## config.mk

```make
export PLATFORM = asap7
export DESIGN_NAME = multicycle_controller
export DESIGN_NICKNAME = d
export VERILOG_FILES = /design/src/rtl/multicycle_controller.sv
export SDC_FILE = /design/constraint.sdc
export NUM_CORES = 1
export LEC_CHECK = 0
export BUFFER_PORTS_ARGS = -buffer_cell BUFx4_ASAP7_75t_R
export CORE_MARGIN = 3
export CORE_UTILIZATION = 55
export CORNER = BC
export CTS_BUF_LIST = BUFx4_ASAP7_75t_R
export DETAILED_ROUTE_END_ITERATION = 10
export HOLD_SLACK_MARGIN = 5.0
export PLACE_DENSITY_LB_ADDON = 0.12
export SLEW_MARGIN = 40
export SYNTH_ARGS = -nofsm -noshare
export SYNTH_HDL_FRONTEND = slang
export SYNTH_SLANG_ARGS = --single-unit
```

## constraint.sdc

```tcl
# times in ps, capacitances in fF
create_clock -name clk -period 279 [get_ports clk]
set_input_delay 27.9 -clock clk [delete_from_list [all_inputs] [get_ports clk]]
set_output_delay 27.9 -clock clk [all_outputs]
set_load 10 [all_outputs]
```

## src/rtl/multicycle_controller.sv

```systemverilog
// multicycle_controller: FETCH/DECODE/EXEC/MEM/WB control FSM for a shared-memory multicycle CPU.
// Decoded instruction class is latched in DECODE so later steps ignore the IR contents.
module multicycle_controller #(
    parameter int OP_W    = 6,
    parameter int STATE_W = 3
) (
    input  logic               clk,
    input  logic               reset,
    input  logic [OP_W-1:0]    opcode,
    input  logic [OP_W-1:0]    funct,
    input  logic               zero,
    input  logic               mem_ready,
    output logic               mem_rd,
    output logic               mem_wr,
    output logic               iord,
    output logic               ir_wr,
    output logic               pc_wr,
    output logic [1:0]         pc_sel,
    output logic               reg_wr,
    output logic [1:0]         reg_dst,
    output logic [1:0]         wb_sel,
    output logic               alu_src,
    output logic [2:0]         alu_op,
    output logic               busy,
    output logic               err,
    output logic [STATE_W-1:0] state
);
    localparam logic [STATE_W-1:0] S_FETCH  = STATE_W'(0);
    localparam logic [STATE_W-1:0] S_DECODE = STATE_W'(1);
    localparam logic [STATE_W-1:0] S_EXEC   = STATE_W'(2);
    localparam logic [STATE_W-1:0] S_MEM    = STATE_W'(3);
    localparam logic [STATE_W-1:0] S_WB     = STATE_W'(4);
    localparam logic [STATE_W-1:0] S_TRAP   = STATE_W'(7);

    // R-type ALU classes are numbered so their low bits equal the ALU op code
    localparam logic [3:0] C_ADD  = 4'd0;
    localparam logic [3:0] C_SUB  = 4'd1;
    localparam logic [3:0] C_XOR  = 4'd2;
    localparam logic [3:0] C_SLT  = 4'd3;
    localparam logic [3:0] C_ADDI = 4'd4;
    localparam logic [3:0] C_XORI = 4'd5;
    localparam logic [3:0] C_LW   = 4'd6;
    localparam logic [3:0] C_SW   = 4'd7;
    localparam logic [3:0] C_BEQ  = 4'd8;
    localparam logic [3:0] C_BNE  = 4'd9;
    localparam logic [3:0] C_J    = 4'd10;
    localparam logic [3:0] C_JAL  = 4'd11;
    localparam logic [3:0] C_JR   = 4'd12;
    localparam logic [3:0] C_ILL  = 4'd13;

    function automatic logic [3:0] classify(input logic [OP_W-1:0] op, input logic [OP_W-1:0] fn);
        logic [3:0] c;
        c = C_ILL;
        case (op)
            OP_W'('h00): case (fn)
                OP_W'('h20): c = C_ADD;
                OP_W'('h22): c = C_SUB;
                OP_W'('h26): c = C_XOR;
                OP_W'('h2A): c = C_SLT;
                OP_W'('h08): c = C_JR;
                default:     c = C_ILL;
            endcase
            OP_W'('h08): c = C_ADDI;
            OP_W'('h0E): c = C_XORI;
            OP_W'('h23): c = C_LW;
            OP_W'('h2B): c = C_SW;
            OP_W'('h04): c = C_BEQ;
            OP_W'('h05): c = C_BNE;
            OP_W'('h02): c = C_J;
            OP_W'('h03): c = C_JAL;
            default:     c = C_ILL;
        endcase
        return c;
    endfunction

    logic [STATE_W-1:0] state_q, state_d;
    logic [3:0]         cls_q, cls_d, dec_cls;
    logic               is_r, is_wb, is_br;

    assign is_r  = cls_q <= C_SLT;
    assign is_wb = cls_q <= C_XORI;
    assign is_br = (cls_q == C_BEQ) || (cls_q == C_BNE);

    always_ff @(posedge clk or posedge reset) begin
        if (reset) begin
            state_q <= S_FETCH;
            cls_q   <= C_ILL;
        end else begin
            state_q <= state_d;
            cls_q   <= cls_d;
        end
    end

    always_comb begin
        dec_cls = classify(opcode, funct);
        cls_d   = (state_q == S_DECODE) ? dec_cls : cls_q;
        state_d = S_FETCH;
        case (state_q)
            S_FETCH:  state_d = mem_ready ? S_DECODE : S_FETCH;
            S_DECODE: state_d = (dec_cls == C_ILL) ? S_TRAP : S_EXEC;
            S_EXEC:   state_d = (cls_q == C_LW || cls_q == C_SW) ? S_MEM : is_wb ? S_WB : S_FETCH;
            S_MEM:    state_d = !mem_ready ? S_MEM : (cls_q == C_LW) ? S_WB : S_FETCH;
            S_WB:     state_d = S_FETCH;
            S_TRAP:   state_d = S_TRAP;
            default:  state_d = S_FETCH;
        endcase
    end

    // Reset is also applied combinationally so every enable drops the instant it rises
    always_comb begin
        mem_rd  = 1'b0;
        mem_wr  = 1'b0;
        iord    = 1'b0;
        ir_wr   = 1'b0;
        pc_wr   = 1'b0;
        pc_sel  = 2'b00;
        reg_wr  = 1'b0;
        reg_dst = 2'b00;
        wb_sel  = 2'b00;
        alu_src = 1'b0;
        alu_op  = 3'b000;
        if (!reset && (state_q == S_EXEC || state_q == S_MEM || state_q == S_WB)) begin
            alu_src = cls_q inside {C_ADDI, C_XORI, C_LW, C_SW};
            alu_op  = is_r ? cls_q[2:0] : (cls_q == C_XORI) ? 3'b010 : is_br ? 3'b001 : 3'b000;
        end
        if (!reset) begin
            case (state_q)
                S_FETCH: begin
                    mem_rd = 1'b1;
                    ir_wr  = mem_ready;
                    pc_wr  = mem_ready;
                end
                S_EXEC: begin
                    pc_wr   = (cls_q == C_BEQ) ? zero : (cls_q == C_BNE) ? ~zero : (cls_q inside {C_J, C_JAL, C_JR});
                    pc_sel  = is_br ? 2'b01 : (cls_q == C_J || cls_q == C_JAL) ? 2'b10 : (cls_q == C_JR) ? 2'b11 : 2'b00;
                    reg_wr  = cls_q == C_JAL;
                    reg_dst = (cls_q == C_JAL) ? 2'b10 : 2'b00;
                    wb_sel  = (cls_q == C_JAL) ? 2'b10 : 2'b00;
                end
                S_MEM: begin
                    iord   = 1'b1;
                    mem_rd = cls_q == C_LW;
                    mem_wr = cls_q == C_SW;
                end
                S_WB: begin
                    reg_wr  = 1'b1;
                    reg_dst = is_r ? 2'b01 : 2'b00;
                    wb_sel  = (cls_q == C_LW) ? 2'b01 : 2'b00;
                end
                default: ;
            endcase
        end
    end

    assign busy  = state_q != S_FETCH;
    assign err   = state_q == S_TRAP;
    assign state = state_q;

endmodule

```

==> results of run 1 <==
cells by family after synthesis:
family | count (synthesis)
compound gates | 29
xor+xnor | 3
fa+ha+maj | 1
buf+inv | 33
flops | 7
other cells | 2
simple gates | 57
worst min-delay path by stage:
| stage | slack, ps | to | depth (start not counted) |
|---|---|---|---|
| CTS | 13 | state[1]$_DFF_PP0_ | 3 |
| floorplan | 26 | cls_q[1]$_DFFE_PP0P_ | 1 |
| detailed placement | 54 | cls_q[0]$_DFFE_PP1P_ | 3 |
| global route | 13 | state[1]$_DFF_PP0_ | 3 |
| global placement | 53 | cls_q[0]$_DFFE_PP1P_ | 3 |
| finish | 12 | state[1]$_DFF_PP0_ | 3 |
critical path: stages, from the launching register on:
cell,delay [ps]
DFFASRHQNx1,59
INVx1,22
AND3x1,31
AND4x1,24
AO21x1,12
AND3x1,17
BUFx4,25
registers in the layout (all words and copies together), names as in the netlist:
register  count
cls_q         4
state         3
through the flow:
step           hold WS, ps  instance area (um^2)
6_report              12.3                  18.4
5_1_grt               13.1                  18.4
4_1_cts               12.8                  18.4
3_5_place_dp          53.9                  18.0
3_3_place_gp          53.3                  18.0
2_1_floorplan         25.6                  14.4
cells in the final DEF, fill, tap and decap left out, drive strengths merged, types with 2 or more instances in the layout:
cell type,netlist,final
BUF,12,40
INV,21,21
AND3,19,19
AO21,11,11
AND2,8,8
DFFASRHQN,7,7
TIEHI,1,7
AND4,7,7
OA21,6,6
OR3,5,5
OA211,5,5
NOR2,5,5
NAND2,4,4
AND5,3,3
OR2,3,3
OR4,2,2
AOI21,2,2
XNOR2,2,2
layer usage:
layer  vias up  global-route usage (%)
M1         514                       -
M2         658                    6.34
M3          94                    7.30
M4          17                    2.57
M5           0                    1.47
M6           0                       0
M7           -                       0
area by class of cell:
| type | count | area, um^2 |
|---|---|---|
| Tap cell | 34 | 0.991 |
| Fill cell | 141 | 4.67 |
| Timing Repair Buffer | 36 | 3.66 |
| Multi-Input combinational cell | 90 | 9.35 |
| Sequential cell | 7 | 2.65 |
| Tie cell | 8 | 0.350 |
| Inverter | 21 | 0.977 |
| Clock buffer | 4 | 0.408 |
power by group:
group	internal [mW]	leakage, nW	total [mW]	switching [mW]
Sequential	0.0658	0.837	0.112	0.0465
Clock	0.0339	0.304	0.0479	0.0141
Combinational	0.133	10.7	0.302	0.169
Total	0.233	11.8	0.463	0.230
==> summary.txt, run 1 <==
Critical Path AT: 228 ps
cell taking the most area after synthesis: DFFASRHQNx1
largest family of logic cells by synthesized area: simple AND/OR/NAND/NOR gates
cells on worst reg2reg path: 6
max_slew headroom: 80.6%
Setup crit end: mem_rd
measured slew at the worst slew-check pin: 62.0 ps
hold buffer count at cts: 0
number of global-route vias before repair: 1219
CTS H-tree depth: 1
setup TNS: 0 ps
adder-cell share of the synthesized area: 0.929%
vias after detailed routing: 1283
reg-to-reg startpoint: state[1]$_DFF_PP0_
share of post-route cells with drive strength above 1: 46.4%
IO Count: 37
Worst Setup SP: cls_q[2]$_DFFE_PP1P_
WP data required: 251 ps
drt drc: 0
CTS Buffer Depth: 2
crit start category: flip-flop
Ant. Diodes: 0
dpl cells: 196
first-pass iteration count of the detailed router: 4
status: finished clean
gr usage total: 3.61%
count leader, synth: AND3x1
global-route wire length before repair: 582 um
reg2reg end: state[0]$_DFF_PP0_
CTS tree: built
Die X: 11.1 um
RSZ-0062 raised after global routing: no
R2R Setup Slk: 60 ps
simple-gate share of the synthesized area: 39.3%
Clock Sink Count: 7
Max Used Layer: M5
worst vdd ir: 12.5 mV
Synth top area share: 18.8%
largest net degree at the start of global routing: 10
Routed WL: 375 um
async set-reset flop share out of synthesis: 100%
Iter 0 DRT Violations: 14
total power draw: 463 uW
Rows: 17
post-layout util: 79.8%
post-layout min period: 256 ps
final-report setup violation count: 0
Syn-to-layout area delta: 30.1%
Final Wtd Congestion: 0.527
Netlist cell types: 36
CTS Root Cell: BUFx4
crit path max fanout: 8
Power per Cell Area: 25200 mW/mm^2
Initial Util: 61.3%
Seq cells post-synth: 7
Post-CTS Setup Bufs: 0
Setup Skew: 1.07 ps
core box area: 23.1 um^2
synthesized area: 14.1 um^2
top cells by area, synth: DFFASRHQNx1 (19%), AND3x1 (12%), AO21x1 (6.8%), INVx1 (5.6%), AND2x2 (5.0%)
wire length on M3: 175 um
fin worst setup slack: 23.1 ps
mean post-synth cell area: 0.107 um^2
total congestion overflow: 0
xor/xnor share of the synthesized area: 3.51%
Crit Path Class: reg -> out
Top FF cell, synth: DFFASRHQNx1
die height: 11.1 um
Synth Warn #: 1
DR WL/cell: 1.88 um
most common library cells after synthesis: AND3x1 (19), INVx1 (18), AO21x1 (11)
Compound-Gate Fraction of Synth Area: 22.4%
wl on M2: 117 um
Final Hold Fails: 0
post-detail-place hpwl: 331 um
# resized after CTS: 0
Hold Path Class: in -> async
fin cells: 200
PortBufs: 35
Clock Pin Slew Worst Setup and Hold Paths: 10 ps
final period utilization: 91.7%
DP Worst Slack: 62.0 ps
Vias/cell: 6.42
fmax: 3910 MHz
max-slew violation count: 0
Critical Path Sink Type: output port
Skew-Pair Late Insertion Delay: 34 ps
full die area: 123 um^2
Leak: 11.8 nW
number of CTS-inserted buffers: 3
MaxCap Viol Count: 0
DR WL M4: 61 um
Mapped Cells: 132
Layout Nets: 183
Routed Antenna Nets: 0
sequential area share after synthesis: 18.8%
(Power assumes the default switching activity.)
==> run 2, diff against run 1 <==
clock period = 320 ps   (was 279 ps; I/O delays follow)
==> run 2 against run 1 <==
- first-iteration DRC count rose to 4.3 times the previous value
- hold slack gained 2.3 ps
- wire length is 0.27% higher
- global-route usage increased by 0.078 points
- die area unchanged
- combinational power is 13% lower
- core utilization shrank 0.38 points
- cell count shrank 0.50%
- sequential power shrank 12%
- non-clock buffer count is 1 lower
- design area fell by 0.48%
- critical endpoint unchanged
- largest cell class unchanged
- highest routed layer unchanged
==> summary.txt, run 2 (synthesis gave the netlist of run 1 again) <==
status: finished clean (unchanged)
Most flops, register: cls_q (unchanged)
max-slew violation count: 0 (unchanged)
post-layout min period: 262 ps
fin area: 18.3 um^2 (was 18.4 um^2)
Iter 0 DRT Violations: 60 (was 14)
R2R Setup Slk: 99 ps (was 60 ps)
max_slew headroom: 80.4% (was 80.6%)
Cell Chain, Critical Path: INVx1 -> AND3x1 -> AND4x1 -> AO21x1 -> AND3x1 -> BUFx4 (unchanged)
dpl cell area: 17.9 um^2 (was 18.0 um^2)
CTS Root Cell: BUFx4 (unchanged)
most frequent cells in the layout: BUFx4 (39), AND3x1 (19), INVx1 (18), AO21x1 (11), AND2x2 (8) (unchanged)
CTS Buffer Depth: 2 (unchanged)
share of post-route cells with drive strength above 1: 46.1% (was 46.4%)
Crit Path Class: reg -> out (unchanged)
slowest CP cell: DFFASRHQNx1 (unchanged)
DR WL/cell: 1.89 um (was 1.88 um)
crit path max fanout: 8 (unchanged)
gr usage total: 3.69% (was 3.61%)
final-report setup violation count: 0 (unchanged)
Skew-Pair Late Insertion Delay: 34 ps (about the same)
PortBufs: 35 (unchanged)
fmax: 3820 MHz
Critical Path AT: 230 ps (was 228 ps)
CTS tree: built (unchanged)
CP max stage delay: 59 ps (about the same)
number of CTS-inserted buffers: 3 (unchanged)
die height: 11.1 um (unchanged)
worst vdd ir: 9.98 mV (was 12.5 mV)
total power draw: 404 uW (was 463 uW)
Crit. path cell count: 6 (unchanged)
Rows: 17 (unchanged)
post-detail-place hpwl: 330 um (was 331 um)
wl on M2: 112 um (was 117 um)
first-pass iteration count of the detailed router: 2 (was 4)
total congestion overflow: 0 (unchanged)
Ant. Diodes: 0 (unchanged)
# resized after CTS: 0 (unchanged)
commonest non-fill, non-tap cell in the layout: BUFx4 (unchanged)
Routed WL: 376 um (was 375 um)
Clock Sink Count: 7 (unchanged)
final period utilization: 81.8%
Setup Skew: 0.912 ps (was 1.07 ps)
Syn-to-layout area delta: 29.5% (was 30.1%)
Die X: 11.1 um (unchanged)
Routed Antenna Nets: 0 (unchanged)
DR WL M4: 65 um (was 61 um)
setup TNS: 0 ps (unchanged)
number of fill cells in the layout: 126 (was 141)
Clock Pin Slew Worst Setup and Hold Paths: 9 ps (was 10 ps)
vias after detailed routing: 1264 (was 1283)
number of global-route vias before repair: 1195 (was 1219)
full die area: 123 um^2 (unchanged)
drt drc: 0 (unchanged)
crit start category: flip-flop (unchanged)
Layout Nets: 182 (was 183)
Final Wtd Congestion: 0.521 (was 0.527)
Initial Util: 61.3% (unchanged)
RSZ-0062 raised after global routing: no (unchanged)
Final Hold Fails: 0 (unchanged)
number of flip-flops in the largest register: 4 (unchanged)
Power per Cell Area: 22100 mW/mm^2 (was 25200 mW/mm^2)
Worst path top cell family by delay: simple AND/OR/NAND/NOR gates (unchanged)
IO Count: 37 (unchanged)
largest net degree at the start of global routing: 11 (was 10)
global-route wire length before repair: 588 um (was 582 um)
cells on worst reg2reg path: 6 (unchanged)
wire length on M3: 182 um (was 175 um)
reg-to-reg startpoint: state[1]$_DFF_PP0_ (unchanged)
Max Used Layer: M5 (unchanged)
Hold Path Class: in -> async (unchanged)
measured slew at the worst slew-check pin: 62.6 ps (was 62.0 ps)
Vias/cell: 6.35 (was 6.42)
hold buffer count at cts: 0 (unchanged)
Post-CTS Setup Bufs: 0 (unchanged)
Leak: 11.8 nW (about the same)
CP Buf/Inv Count: 2 (unchanged)
CTS H-tree depth: 1 (unchanged)
core box area: 23.1 um^2 (unchanged)
WP data required: 288 ps (was 251 ps)
MaxCap Viol Count: 0 (unchanged)
Most common cell on crit path: AND3x1 (unchanged)
Critical Path Sink Type: output port (unchanged)
Worst Setup SP: cls_q[2]$_DFFE_PP1P_ (unchanged)
## run 2: cell count changes in the layout (fill, tap and decap cells not counted)
cell / change
BUFx3: -1
## run 2: path summary, 6_finish.rpt
kind                                             end
worst min register to register  cls_q[1]$_DFFE_PP0P_
worst min-delay path              state[1]$_DFF_PP0_
worst max register to register    state[0]$_DFF_PP0_
min in group clk                cls_q[1]$_DFFE_PP0P_
max in group asynchronous       cls_q[2]$_DFFE_PP1P_
worst max-delay path                          mem_rd
## run 2: where the power goes
part	switching [mW]	total, mW	internal [mW]	leakage [nW]
combinational	0.148	0.264	0.116	10.6
sequential	0.0412	0.0986	0.0574	0.837
clock	0.0120	0.0415	0.0295	0.304
total	0.201	0.404	0.203	11.8
## run 2: final cells by class
cell class                      count  area (um^2)  share of cell area, %
Sequential cell                     7         2.65                   14.5
Inverter                           21        0.977                   5.34
Tie cell                            8        0.350                   1.91
Clock buffer                        4        0.408                   2.23
Timing Repair Buffer               35         3.57                   19.5
Tap cell                           34        0.991                   5.42
Multi-Input combinational cell     90         9.35                   51.1
## run 2: layer usage
layer  vias up  track usage, %
M7           -               0
M6           0               0
M5           0            1.41
M4          13            3.09
M3          96            7.07
M2         643            6.60
M1         512               -
## run 2: stage by stage
step           instances  setup slack, ps  hold slack [ps]  util [%]
6_report             199             58.2             14.6      79.4
5_1_grt              199             52.0             15.8      79.4
4_1_cts              199             58.9             14.5      79.4
3_5_place_dp         195             89.4             49.5      77.6
3_3_place_gp         195             92.7             49.4      77.6
2_1_floorplan        138             93.4             29.7         -
